## src/rtl/graphics_pkg.sv

```systemverilog
// Shared types and constants for the spectrum bar-graph renderer.
//   height_t        : 10-bit bar/peak height in pixels, measured from the bottom
//   rgb332_t        : RGB332 pixel byte
//   render_state_t  : bin-store / peak-update controller states
//   color_mode_t    : colour scheme selector
//   bin_to_height() : bin magnitude top bits -> height saturated to the active area
package graphics_pkg;

    typedef logic [9:0] height_t;
    typedef logic [7:0] rgb332_t;

    localparam rgb332_t BLACK  = 8'h00;
    localparam rgb332_t GREEN  = 8'h1C;
    localparam rgb332_t YELLOW = 8'hFC;
    localparam rgb332_t RED    = 8'hE0;
    localparam rgb332_t WHITE  = 8'hFF;

    typedef enum logic [1:0] {
        ST_IDLE,
        ST_SWAP,
        ST_PEAK_UPD
    } render_state_t;

    typedef enum logic [1:0] {
        MODE_GREEN    = 2'd0,
        MODE_GRADIENT = 2'd1,
        MODE_WHITE    = 2'd2,
        MODE_RSVD     = 2'd3
    } color_mode_t;

    function automatic height_t bin_to_height(input logic [9:0] top_bits,
                                              input int unsigned v_active);
        return (top_bits > 10'(v_active)) ? 10'(v_active) : top_bits;
    endfunction

endpackage

```

## src/rtl/bar_graph_renderer_if.sv

```systemverilog
// Bin write port of the bar-graph renderer (valid/ready).
//   wr_valid : write request            (master -> slave)
//   wr_index : bar index of the write    (master -> slave)
//   wr_value : bin magnitude             (master -> slave)
//   wr_last  : final write of a bin set  (master -> slave)
//   wr_ready : write accept              (slave -> master)
interface bar_graph_renderer_if #(
    parameter int SAMPLES = 32,
    parameter int WIDTH   = 32
);
    localparam int IDX_W = $clog2(SAMPLES);

    logic             wr_valid;
    logic             wr_ready;
    logic [IDX_W-1:0] wr_index;
    logic [WIDTH-1:0] wr_value;
    logic             wr_last;

    modport master (output wr_valid, output wr_index, output wr_value, output wr_last,
                    input  wr_ready);
    modport slave  (input  wr_valid, input  wr_index, input  wr_value, input  wr_last,
                    output wr_ready);
endinterface

```

## src/rtl/bar_peak_tracker.sv

```systemverilog
// Per-bar peak-hold markers with timed decay.
//   clk, rst_n : clock, asynchronous active-low reset
//   upd_en     : high while the controller is in the peak-update pass
//   upd_idx    : bar currently being updated (walks 0..SAMPLES-1)
//   upd_h      : front-bank height of bar upd_idx
//   upd_last   : the current update cycle handles the final bar
//   rd_idx     : render-pipeline read index
//   rd_peak    : peak height of bar rd_idx
module bar_peak_tracker
    import graphics_pkg::*;
#(
    parameter int SAMPLES   = 32,
    parameter int PEAK_HOLD = 30,
    parameter int DECAY     = 4
) (
    input  logic                       clk,
    input  logic                       rst_n,
    input  logic                       upd_en,
    output logic [$clog2(SAMPLES)-1:0] upd_idx,
    input  height_t                    upd_h,
    output logic                       upd_last,
    input  logic [$clog2(SAMPLES)-1:0] rd_idx,
    output height_t                    rd_peak
);

    localparam int IDX_W  = $clog2(SAMPLES);
    localparam int HOLD_W = (PEAK_HOLD < 1) ? 1 : $clog2(PEAK_HOLD + 1);

    height_t           peak [SAMPLES];
    logic [HOLD_W-1:0] hold [SAMPLES];
    logic [IDX_W-1:0]  idx;

    height_t           peak_nxt;
    logic [HOLD_W-1:0] hold_nxt;

    always_comb begin
        peak_nxt = peak[idx];
        hold_nxt = hold[idx];
        if (upd_h >= peak[idx]) begin
            peak_nxt = upd_h;
            hold_nxt = HOLD_W'(PEAK_HOLD);
        end else if (hold[idx] != '0) begin
            hold_nxt = hold[idx] - 1'b1;
        end else begin
            // clamp at zero rather than wrapping below the baseline
            peak_nxt = (peak[idx] > 10'(DECAY)) ? peak[idx] - 10'(DECAY) : '0;
        end
    end

    // SAMPLES is a power of two, so the iterator wraps to 0 after the last bar
    always_ff @(posedge clk or negedge rst_n) begin
        if (!rst_n) begin
            idx <= '0;
            for (int unsigned i = 0; i < SAMPLES; i++) begin
                peak[i] <= '0;
                hold[i] <= '0;
            end
        end else if (upd_en) begin
            idx       <= idx + 1'b1;
            peak[idx] <= peak_nxt;
            hold[idx] <= hold_nxt;
        end else begin
            idx <= '0;
        end
    end

    assign upd_idx  = idx;
    assign upd_last = upd_en && (idx == IDX_W'(SAMPLES - 1));
    assign rd_peak  = peak[rd_idx];

endmodule

```

## src/rtl/bar_graph_renderer.sv

```systemverilog
// Pipelined per-pixel spectrum bar-graph renderer.
//   clk, rst_n  : pixel clock, asynchronous active-low reset
//   wr          : bin write port (slave), fills the back bank of a double-buffered store
//   frame_start : one-cycle pulse at the start of vertical blanking
//   color_mode  : 0 green, 1 height gradient, 2 white, 3 as 0
//   pix_valid   : pix_x/pix_y address an active pixel
//   pix_x/pix_y : pixel column/row, origin top-left
//   rgb_valid   : pix_valid delayed by 3 cycles
//   rgb         : RGB332 pixel, 0 when rgb_valid is low
module bar_graph_renderer
    import graphics_pkg::*;
#(
    parameter int SAMPLES   = 32,
    parameter int WIDTH     = 32,
    parameter int H_ACTIVE  = 640,
    parameter int V_ACTIVE  = 480,
    parameter int BAR_W     = 20,
    parameter int GAP       = 2,
    parameter int PEAK_HOLD = 30,
    parameter int DECAY     = 4
) (
    input  logic                       clk,
    input  logic                       rst_n,
    bar_graph_renderer_if.slave        wr,
    input  logic                       frame_start,
    input  logic [1:0]                 color_mode,
    input  logic                       pix_valid,
    input  logic [9:0]                 pix_x,
    input  logic [9:0]                 pix_y,
    output logic                       rgb_valid,
    output logic [7:0]                 rgb
);

    localparam int          IDX_W  = $clog2(SAMPLES);
    localparam int unsigned AREA_W = SAMPLES * BAR_W;
    localparam int unsigned H_LIM  = H_ACTIVE;
    localparam int unsigned V_LIM  = V_ACTIVE;

    // ---------------- bin store and controller ----------------
    render_state_t    state, state_nxt;
    logic             front;
    logic             swap_pending;
    height_t          bank [2][SAMPLES];
    logic             wr_ready_int;
    logic             wr_xfer;
    height_t          wr_h;
    logic             upd_en;
    logic             upd_last;
    logic [IDX_W-1:0] upd_idx;
    height_t          upd_h;
    logic             unused_wr_value;

    assign wr_ready_int    = !swap_pending && (state == ST_IDLE);
    assign wr.wr_ready     = wr_ready_int;
    assign wr_xfer         = wr.wr_valid && wr_ready_int;
    assign wr_h            = bin_to_height(wr.wr_value[WIDTH-1 -: 10], V_ACTIVE);
    assign unused_wr_value = ^wr.wr_value;
    assign upd_en          = (state == ST_PEAK_UPD);
    assign upd_h           = bank[front][upd_idx];

    always_ff @(posedge clk or negedge rst_n) begin
        if (!rst_n) state <= ST_IDLE;
        else        state <= state_nxt;
    end

    // A wr_last transfer coinciding with frame_start still swaps this frame.
    always_comb begin
        state_nxt = state;
        case (state)
            ST_IDLE: begin
                if (frame_start)
                    state_nxt = (swap_pending || (wr_xfer && wr.wr_last)) ? ST_SWAP : ST_PEAK_UPD;
            end
            ST_SWAP:     state_nxt = ST_PEAK_UPD;
            ST_PEAK_UPD: if (upd_last) state_nxt = ST_IDLE;
            default:     state_nxt = ST_IDLE;
        endcase
    end

    // Index width covers exactly SAMPLES entries, so every index is in range.
    always_ff @(posedge clk or negedge rst_n) begin
        if (!rst_n) begin
            front        <= 1'b0;
            swap_pending <= 1'b0;
            for (int unsigned i = 0; i < SAMPLES; i++) begin
                bank[0][i] <= '0;
                bank[1][i] <= '0;
            end
        end else begin
            if (state == ST_SWAP) begin
                front        <= ~front;
                swap_pending <= 1'b0;
            end else if (wr_xfer && wr.wr_last) begin
                swap_pending <= 1'b1;
            end
            if (wr_xfer)
                bank[~front][wr.wr_index] <= wr_h;
        end
    end

    // ---------------- render pipeline ----------------
    logic             s1_valid, s1_oob;
    logic [IDX_W-1:0] s1_bar;
    logic [9:0]       s1_col, s1_y;
    color_mode_t      s1_mode;

    logic             s2_valid, s2_oob;
    logic [9:0]       s2_col;
    height_t          s2_h, s2_p, s2_r;
    color_mode_t      s2_mode;

    height_t          rd_peak;
    rgb332_t          pix_color;

    bar_peak_tracker #(
        .SAMPLES  (SAMPLES),
        .PEAK_HOLD(PEAK_HOLD),
        .DECAY    (DECAY)
    ) u_peak (
        .clk     (clk),
        .rst_n   (rst_n),
        .upd_en  (upd_en),
        .upd_idx (upd_idx),
        .upd_h   (upd_h),
        .upd_last(upd_last),
        .rd_idx  (s1_bar),
        .rd_peak (rd_peak)
    );

    // S1: bar/column split. Bars past SAMPLES alias in s1_bar but are flagged out of area.
    always_ff @(posedge clk or negedge rst_n) begin
        if (!rst_n) begin
            s1_valid <= 1'b0;
            s1_oob   <= 1'b0;
            s1_bar   <= '0;
            s1_col   <= '0;
            s1_y     <= '0;
            s1_mode  <= MODE_GREEN;
        end else begin
            s1_valid <= pix_valid;
            s1_oob   <= (32'(pix_x) >= AREA_W) || (32'(pix_x) >= H_LIM) || (32'(pix_y) >= V_LIM);
            s1_bar   <= IDX_W'(pix_x / 10'(BAR_W));
            s1_col   <= pix_x % 10'(BAR_W);
            s1_y     <= pix_y;
            s1_mode  <= color_mode_t'(color_mode);
        end
    end

    // S2: height/peak lookup, row converted to height above the bottom line
    always_ff @(posedge clk or negedge rst_n) begin
        if (!rst_n) begin
            s2_valid <= 1'b0;
            s2_oob   <= 1'b0;
            s2_col   <= '0;
            s2_h     <= '0;
            s2_p     <= '0;
            s2_r     <= '0;
            s2_mode  <= MODE_GREEN;
        end else begin
            s2_valid <= s1_valid;
            s2_oob   <= s1_oob;
            s2_col   <= s1_col;
            s2_h     <= bank[front][s1_bar];
            s2_p     <= rd_peak;
            s2_r     <= 10'(V_ACTIVE - 1) - s1_y;
            s2_mode  <= s1_mode;
        end
    end

    // S3: colour select, priority background > peak > bar > background
    always_comb begin
        pix_color = BLACK;
        if (s2_oob || (s2_col >= 10'(BAR_W - GAP))) begin
            pix_color = BLACK;
        end else if ((s2_p != '0) && ((s2_r == s2_p) || (s2_r == s2_p - 10'd1))) begin
            pix_color = (s2_mode == MODE_WHITE) ? RED : WHITE;
        end else if (s2_r < s2_h) begin
            case (s2_mode)
                MODE_GRADIENT: begin
                    if (s2_r < 10'(V_ACTIVE / 3))           pix_color = GREEN;
                    else if (s2_r < 10'((2 * V_ACTIVE) / 3)) pix_color = YELLOW;
                    else                                     pix_color = RED;
                end
                MODE_WHITE: pix_color = WHITE;
                default:    pix_color = GREEN;
            endcase
        end
    end

    always_ff @(posedge clk or negedge rst_n) begin
        if (!rst_n) begin
            rgb_valid <= 1'b0;
            rgb       <= BLACK;
        end else begin
            rgb_valid <= s2_valid;
            rgb       <= s2_valid ? pix_color : BLACK;
        end
    end

endmodule

```

## src/flat_wrapper.sv

```systemverilog
// flat-port wrapper written by rule: the top's interface ports become plain ports
module bar_graph_renderer_flat import graphics_pkg::*;
#(
    parameter int SAMPLES   = 32,
    parameter int WIDTH     = 32,
    parameter int H_ACTIVE  = 640,
    parameter int V_ACTIVE  = 480,
    parameter int BAR_W     = 20,
    parameter int GAP       = 2,
    parameter int PEAK_HOLD = 30,
    parameter int DECAY     = 4
)
  (clk, rst_n, frame_start, color_mode, pix_valid, pix_x, pix_y, rgb_valid, rgb, wr_wr_valid, wr_wr_index, wr_wr_value, wr_wr_last, wr_wr_ready);
  bar_graph_renderer_if #(.SAMPLES(SAMPLES), .WIDTH(WIDTH)) wr_i ();
  input  logic clk;
  input  logic rst_n;
  input  logic frame_start;
  input  logic [1:0] color_mode;
  input  logic pix_valid;
  input  logic [9:0] pix_x;
  input  logic [9:0] pix_y;
  output logic rgb_valid;
  output logic [7:0] rgb;
  input wire logic [$bits(wr_i.wr_valid)-1:0] wr_wr_valid;
  input wire logic [$bits(wr_i.wr_index)-1:0] wr_wr_index;
  input wire logic [$bits(wr_i.wr_value)-1:0] wr_wr_value;
  input wire logic [$bits(wr_i.wr_last)-1:0] wr_wr_last;
  output wire logic [$bits(wr_i.wr_ready)-1:0] wr_wr_ready;
  assign wr_i.wr_valid = wr_wr_valid;
  assign wr_i.wr_index = wr_wr_index;
  assign wr_i.wr_value = wr_wr_value;
  assign wr_i.wr_last = wr_wr_last;
  assign wr_wr_ready = wr_i.wr_ready;
  bar_graph_renderer #(.SAMPLES(SAMPLES), .WIDTH(WIDTH), .H_ACTIVE(H_ACTIVE), .V_ACTIVE(V_ACTIVE), .BAR_W(BAR_W), .GAP(GAP), .PEAK_HOLD(PEAK_HOLD), .DECAY(DECAY)) u_core (.clk(clk), .rst_n(rst_n), .wr(wr_i), .frame_start(frame_start), .color_mode(color_mode), .pix_valid(pix_valid), .pix_x(pix_x), .pix_y(pix_y), .rgb_valid(rgb_valid), .rgb(rgb));
endmodule
```

## config.mk

```make
export PLATFORM = asap7
export DESIGN_NAME = bar_graph_renderer_flat
export DESIGN_NICKNAME = d
export VERILOG_FILES = /design/src/rtl/graphics_pkg.sv /design/src/rtl/bar_graph_renderer_if.sv /design/src/rtl/bar_peak_tracker.sv /design/src/rtl/bar_graph_renderer.sv /design/src/flat_wrapper.sv
export SDC_FILE = /design/constraint.sdc
export NUM_CORES = 2
export LEC_CHECK = 0
export ABC_AREA = 1
export BUFFER_PORTS_ARGS = -buffer_cell BUFx2_ASAP7_75t_R
export CAP_MARGIN = 20
export CORE_MARGIN = 1
export CORE_UTILIZATION = 35
export CORNER = TC
export CTS_BUF_LIST = BUFx16f_ASAP7_75t_R
export DETAILED_ROUTE_END_ITERATION = 12
export GPL_TIMING_DRIVEN = 0
export MAX_ROUTING_LAYER = M5
export PLACE_DENSITY = 0.51
export RECOVER_POWER = 25
export SKIP_CTS_REPAIR_TIMING = 1
export SYNTH_ARGS = -nofsm -noshare
export SYNTH_HDL_FRONTEND = slang
export SYNTH_SLANG_ARGS = --single-unit
```

## constraint.sdc

```tcl
# times in ps, capacitances in fF
create_clock -name clk -period 590 [get_ports clk]
set_input_delay 88.5 -clock clk [delete_from_list [all_inputs] [get_ports clk]]
set_output_delay 88.5 -clock clk [all_outputs]
set_load 10 [all_outputs]
```

# --- Word-level counts from Yosys, hierarchy flattened ---
# Index checks and enable logic that the tools add are counted.
totals:
  memories: 0
  romBits: 0
  out_inout_bits: 10
  inputBits: 65
  wordCells: 254
  latch_bits: 0
  ram_bits: 0
  register_bits: 1211
op_classes:
  mul: 0
  n_bitwise: 6
  mux: 50
  n_div: 2
  magnitude_cmp: 17
  n_addsub: 5
  reduce_logical: 18
  shifts: 0
  n_eq_ne: 9
op_table:
  columns: ["cell", "count"]
  rows:
  - ["$mux 320", 4]
  - ["$bwmux 640", 1]
  - ["$bwmux 320", 1]
  - ["$demux 320 s1", 1]
  - ["$bmux 10 s5", 4]
  - ["$bwmux 160", 1]
  - ["$mux 10", 14]
  - ["$demux 10 s5", 2]
  - ["$mux 5", 8]
  - ["$mux 8", 5]
  - ["$bmux 5 s5", 1]
  - ["$demux 5 s5", 1]
  - ["$eq 10x10->1", 2]
  - ["$ge 6x6->1 const B", 3]
  - ["$not 5->6", 3]
  - ["$pmux 8 s2", 1]
  - ["$lt 6x1->1 const B", 2]
  - ["$div 10x5->10 const B", 1]
  - ["$ge 10x10->1", 1]
  - ["$ge 10x10->1 const B", 1]
  - ["$ge 10x5->1 const B", 1]
  - ["$ge 10x9->1 const B", 1]
  - ["$gt 10x3->1 const B", 1]
  - ["$gt 10x9->1 const B", 1]
  - ["29 further kinds", 46]

# --- Logic depth before layout (Yosys ltp) ---
depth:
  depth_word: 10
  mapped_depth: 21
  mapped_depth_nobuf: 18

# --- Cells and area by module ---
# Synthesis repeated with hierarchy kept, for this count alone.
unflattened:
  hier_cells: 8245
  area_unflattened_um2: 1078.191
modules_own_cells:
  columns: ["mod", "n_inst", "area_each_um2", "cells_each", "seq_area_each_um2"]
  rows:
  - ["bar_graph_renderer", 1, 559.508, 4264, 244.128]
  - ["bar_peak_tracker", 1, 518.684, 3981, 183.854]

# --- Worst setup path before layout ---
# OpenSTA, ideal clock, no wires.
synth_timing:
  kind: "reg2reg"
  from: "reg u_core.u_peak.idx[1] (netlist: u_core.u_peak.upd_idx[1])"
  to: "reg u_core.u_peak.peak[5] (netlist name)"
  required_ps: 569.4
  stages_incl_launch_ff: 19
  t_arrival_ps: 506.0
  slack_ps: 63.4
  period_less_slack_ps: 526.6
  setup_ps: 20.6
  path_buffers: 4
  path_cell_list: "DFFASRHQNx1 INVx4 NOR2x2 BUFx6f BUFx4f BUFx2 AO22x1 OAI21x1 AOI21x1 NAND2x2 NOR2x1 AOI21x1 NAND2x1 OAI21x1 INVx5 NOR2x2 BUFx4f OAI21x1 NAND2x2"
synth_between:
  elab_chain_len: 9
  elab_cells_between_ends: 23
  classes_between: "1 x add/sub; 4 x order compare; 15 x mux; 1 x bitwise; 2 x reduce/logical"
synth_rtl:
  columns: ["element", "line_no", "source"]
  rows:
  - ["start: declaration", "bar_peak_tracker.sv:31", "logic [IDX_W-1:0] idx;"]
  - ["start signal: assignment", "bar_peak_tracker.sv:59", "idx <= idx + 1'b1;"]
  - ["$not 5->6 (not written as such) (*)", null, null]
  - ["$bmux 10 s5", "bar_peak_tracker.sv:37, bar_peak_tracker.sv:39, bar_peak_tracker.sv:46", null]
  - ["$mux 10 (not written as such) (2 in a row)", "bar_peak_tracker.sv:37, bar_peak_tracker.sv:39, bar_peak_tracker.sv:46", null]
  - ["$sub 10x3->10 / $gt 10x3->1 (equally long branches)", "bar_peak_tracker.sv:46", "peak_nxt = (peak[idx] > 10'(DECAY)) ? peak[idx] - 10'(DECAY) : '0;"]
  - ["$mux 10", "bar_peak_tracker.sv:46", null]
  - ["$mux 10", "bar_peak_tracker.sv:42", "end else if (hold[idx] != '0) begin"]
  - ["$mux 10", "bar_peak_tracker.sv:39", "if (upd_h >= peak[idx]) begin"]
  - ["$bwmux 320 (*)", "bar_peak_tracker.sv:60", "peak[idx] <= peak_nxt;"]
  - ["end signal: indexed assignment", "bar_peak_tracker.sv:60", null]
  - ["end: declaration", "bar_peak_tracker.sv:29", "height_t peak [SAMPLES];"]
# Every way passes the cells marked *; elsewhere a longest branch is shown, timed or not. The select of a mux whose other input is x is not followed.
# A chain may end at the register's enable or synchronous reset.

# --- Worst setup path in the final report ---
layout_timing:
  from: "reg u_core.u_peak.idx[0] (netlist: u_core.u_peak.upd_idx[0])"
  to: "reg u_core.u_peak.peak[96] (netlist name)"
# Same word-level chain as after synthesis.

==> summary.md <==
| Metric | Value |
|---|---|
| Syn Std Cell Area | `1032 um^2` |
| Mapped Cells | `7,619` |
| Power Density | `approximately 11,000 nW/um^2` |
| Number of max-cap violations | `0` |
| Routed length per instance | `5.006 um` |
| Drt total wl | `48,480 um` |
| Startpoint Class | `register` |
| Netlist cell types | `between 40 and 50` |
| Clock Skews | `15.47 ps` |
| Port Buf Inserts | `48` |
| Primary FF master, synth | `DFFASRHQNx1` |
| Root buffer cell | `BUFx16f` |
| Drt pass-1 iters | `4` |
| Via density | `9.395` |
| Failing checks | `max-slew violations, negative setup slack` |
| Routability cong. | `0.8264` |
| Cts bufs inserted | `between 60 and 70` |
| Finished Cell Area | `1162 um^2` |
| Crit Path Max Fanout | `10` |
| Final period util | `110.2%` |
| DR WL M3 | `23,810 um` |
| Least-Margin Pin Slew | `481.6 ps` |
| CTS tree | `built` |
| Hpwl dp | `35,130 um` |
| Finish-stage setup viols | `roughly 470` |
| Share of the yosys chip area belonging to registers | `41.49%` |
| Post-route insts no fill | `9,686` |
| Worst vdd ir | `0.009307 V` |
| Vias in the first global route | `69,670` |
| Worst EP arrival | `about 730 ps` |
| Final Util | `between 30 and 40%` |
| Residual DRC count | `0` |
| Worst-path clk slew | `16 ps` |
| Yosys Warn Count | `1` |
| GRT Util Overall | `22.62%` |
| Grt ovf | `0` |
| Fmax | `1.539 GHz` |
| Starting Density | `35.23%` |
| Share of cells above drive strength 1 | `20.92%` |
| Worst slack at placement | `-175.2 ps` |
| Worst skew pair latency | `roughly 110 ps` |
| # IOs | `75` |
| Asr flop ratio synth | `100.0%` |
| Worst Path Required | `668 ps` |
| Maximum root-to-sink buffer count | `3` |
| Status | `finished, violations left` |
| Placed instance count | `9,412` |
| Cell taking the most area after synthesis | `DFFASRHQNx1` |
| Worst Hold Class | `in2reg` |
| Largest net degree at the start of global routing | `100` |
| Diodes inserted | `0` |
| Pins Over Slew Limit | `328` |
| Floorplan row count | `200` |
| Placed Instance Area | `1109 um^2` |
| Antenna Nets Post-Route | `0` |
| H-tree levels | `3` |
| Synth area leaders | `DFFASRHQNx1, AO21x1, OAI21x1, NOR2x1, OA21x2` |
| Endpoints failing hold | `0` |
| Total vias in the final route | `91,000` |
| Slew headroom | `-50.51%` |
| RSZ-0062 raised after global routing | `yes` |
| Crit end category | `register` |
| Yosys reg bits | `1,129` |
| Final nets | `about 9,000` |
| Critical path class | `reg2reg` |
| Top-area cell type share of the netlist area | `41.49%` |
| Final worst-path setup slack | `-59.94 ps` |
| Syn-to-layout area delta | `12.65%` |
| TNS Setup | `-19,428 ps` |
| Clock Sinks | `roughly 1,100` |
| Die H | `56.29 um` |
| Leak pwr | `889.5 nW` |
| Die width | `56.29 um` |
| Synth Area per Inst | `~0.14 um^2` |
| Die Area | `between 3000 and 4000 um^2` |
| Initial drt markers | `2,293` |
| First-pass GRT wire length | `approximately 60,000 um` |
| CORE AREA | `2928 um^2` |
| Tmin final | `649.9 ps` |
| Wire length on M4 | `6270 um` |
| M2 WL | `16,350 um` |
==> registers in the layout, summed over array words and instances, names as in the netlist <==
| register | flops |
|---|---|
| u_core.s1_y | 10 |
| u_core.u_peak.peak | 320 |
| u_core.s1_bar | 5 |
| u_core.bank | 576 |
| u_core.rgb_valid | 1 |
| u_core.front | 1 |
| u_core.s1_oob | 1 |
| u_core.s1_col | 4 |
| u_core.state | 2 |
| u_core.swap_pending | 1 |
| u_core.s2_h | 9 |
| u_core.u_peak.upd_idx | 5 |
| u_core.s1_mode | 2 |
| u_core.s2_valid | 1 |
| u_core.s1_valid | 1 |
| u_core.s2_oob | 1 |
| u_core.s2_col | 4 |
| u_core.s2_mode | 2 |
| u_core.rgb | 3 |
| u_core.u_peak.hold | 160 |
| u_core.s2_r | 10 |
| u_core.s2_p | 10 |
==> metrics by stage <==
step	power, mW	hold WS, ps
finish	13.02	3.014
global route	13.06	0.03302
CTS	11.74	-29.78
floorplan	7.842	40.89
global placement	10.03	41.92
detailed placement	10.00	41.39
==> layout make-up <==
| class | instances | area, um^2 |
|---|---|---|
| fill | 14710 | 1766 |
| clock inverter | 48 | 3.820 |
| tie | 1129 | 49.38 |
| buffer | 681 | 67.53 |
| timing repair buffer | 214 | 24.98 |
| tap | 602 | 17.55 |
| sequential | 1129 | 428.0 |
| inverter | 779 | 34.51 |
| clock buffer | 72 | 23.09 |
| timing repair inverter | 1 | 0.1021 |
| multi-input combinational | 5031 | 513.0 |
==> per-layer routing <==
metal  up-vias  global-route usage, %  part of all wire, %
M5           0                  3.887                  4.2
M2       53530                  38.94                   34
M3        9170                  36.44                   49
M6           0                      -                    0
M7           -                      -                    0
M1       27180                      -                    -
M4        1127                  5.470                   13
==> cell usage after synthesis (12+ instances only) <==
library cell	n
AND2x2	213
BUFx3	90
BUFx4f	57
BUFx6f	36
NAND2x2	120
DFFASRHQNx1	1129
NAND3x1	12
AOI22x1	25
AO32x1	51
OA22x2	21
OAI22x1	46
OA21x2	373
AND3x1	99
NOR2x1	698
BUFx2	456
BUFx4	28
NAND2x1	415
NOR2x2	22
OA211x2	24
INVx1	770
AO22x1	241
AO21x1	1394
XOR2x2	20
NOR3x1	14
AND4x1	22
OAI21x1	823
OR3x1	72
AOI21x1	278
==> worst paths after layout <==
path                                          start  slack (ps)  depth (start not counted)                 endpoint
hold / removal                             pix_y[5]           3                          2           u_core.s1_y[5]
max in group asynchronous                     rst_n          14                          6         u_core.bank[143]
min in group asynchronous                     rst_n          12                          2  u_core.u_peak.hold[141]
setup reg to reg           u_core.u_peak.upd_idx[0]         -60                         19   u_core.u_peak.peak[96]
hold reg to reg                      u_core.s1_y[0]          40                          0           u_core.s2_r[0]
setup / recovery           u_core.u_peak.upd_idx[0]         -60                         19   u_core.u_peak.peak[96]
==> power by group <==
part	switching (mW)	total, mW	internal (mW)	leakage (nW)
clock	0.907	1.78	0.871	40.8
combinational	5.53	8.61	3.09	661
sequential	0.288	2.63	2.35	187
total	6.72	13.0	6.30	889
==> critical path: stages, from the launching register on <==
cell and delay, ps:
DFFASRHQNx1 67, BUFx3 28, INVx3 14, NOR2x2 28, BUFx3 42, BUFx2 62
AO22x1 49, OA21x2 27, NOR3x1 29, NAND2x2 23, AO21x1 28, INVx1 12
OAI21x1 13, BUFx6f 23, BUFx12f 24, NOR2x2 23, BUFx6f 27, BUFx12f 23
OAI21x1 16, NAND2x2 13
==> cells by family (layout without fill, tap and decap cells) <==
logic type	after synthesis	count (layout)	synth area share, %
AOI/OAI and AO/OA	3293	3293	33.45
and+or+nand+nor	1705	1707	15.58
buffers and inverters	1460	1795	8.997
DFF	1129	1129	41.49
xor gates and xnor gates	31	31	0.4820
other	1	1129	0.004240
==> cell usage in the layout, fill, tap and decap left out, drive strengths merged, types with 5 or more instances in the layout <==
cell / Yosys / final
AO221: 9 / 9
NOR3: 15 / 15
AOI22: 25 / 25
NAND2: 535 / 535
OA21: 373 / 373
NAND3: 15 / 15
OAI21: 823 / 823
AND2: 215 / 215
AOI221: 5 / 5
OA22: 21 / 21
DFFASRHQN: 1129 / 1129
AO22: 241 / 241
BUF: 681 / 967
TIEHI: 1 / 1129
INV: 779 / 827
XNOR2: 11 / 11
NOR2: 720 / 722
OR3: 72 / 72
AND3: 99 / 99
AO21: 1395 / 1395
OR2: 7 / 7
OA211: 24 / 24
OAI22: 46 / 46
AO32: 51 / 51
AOI21: 278 / 278
XOR2: 20 / 20
AND4: 22 / 22
Note: power is estimated with default switching activity, not from simulation.
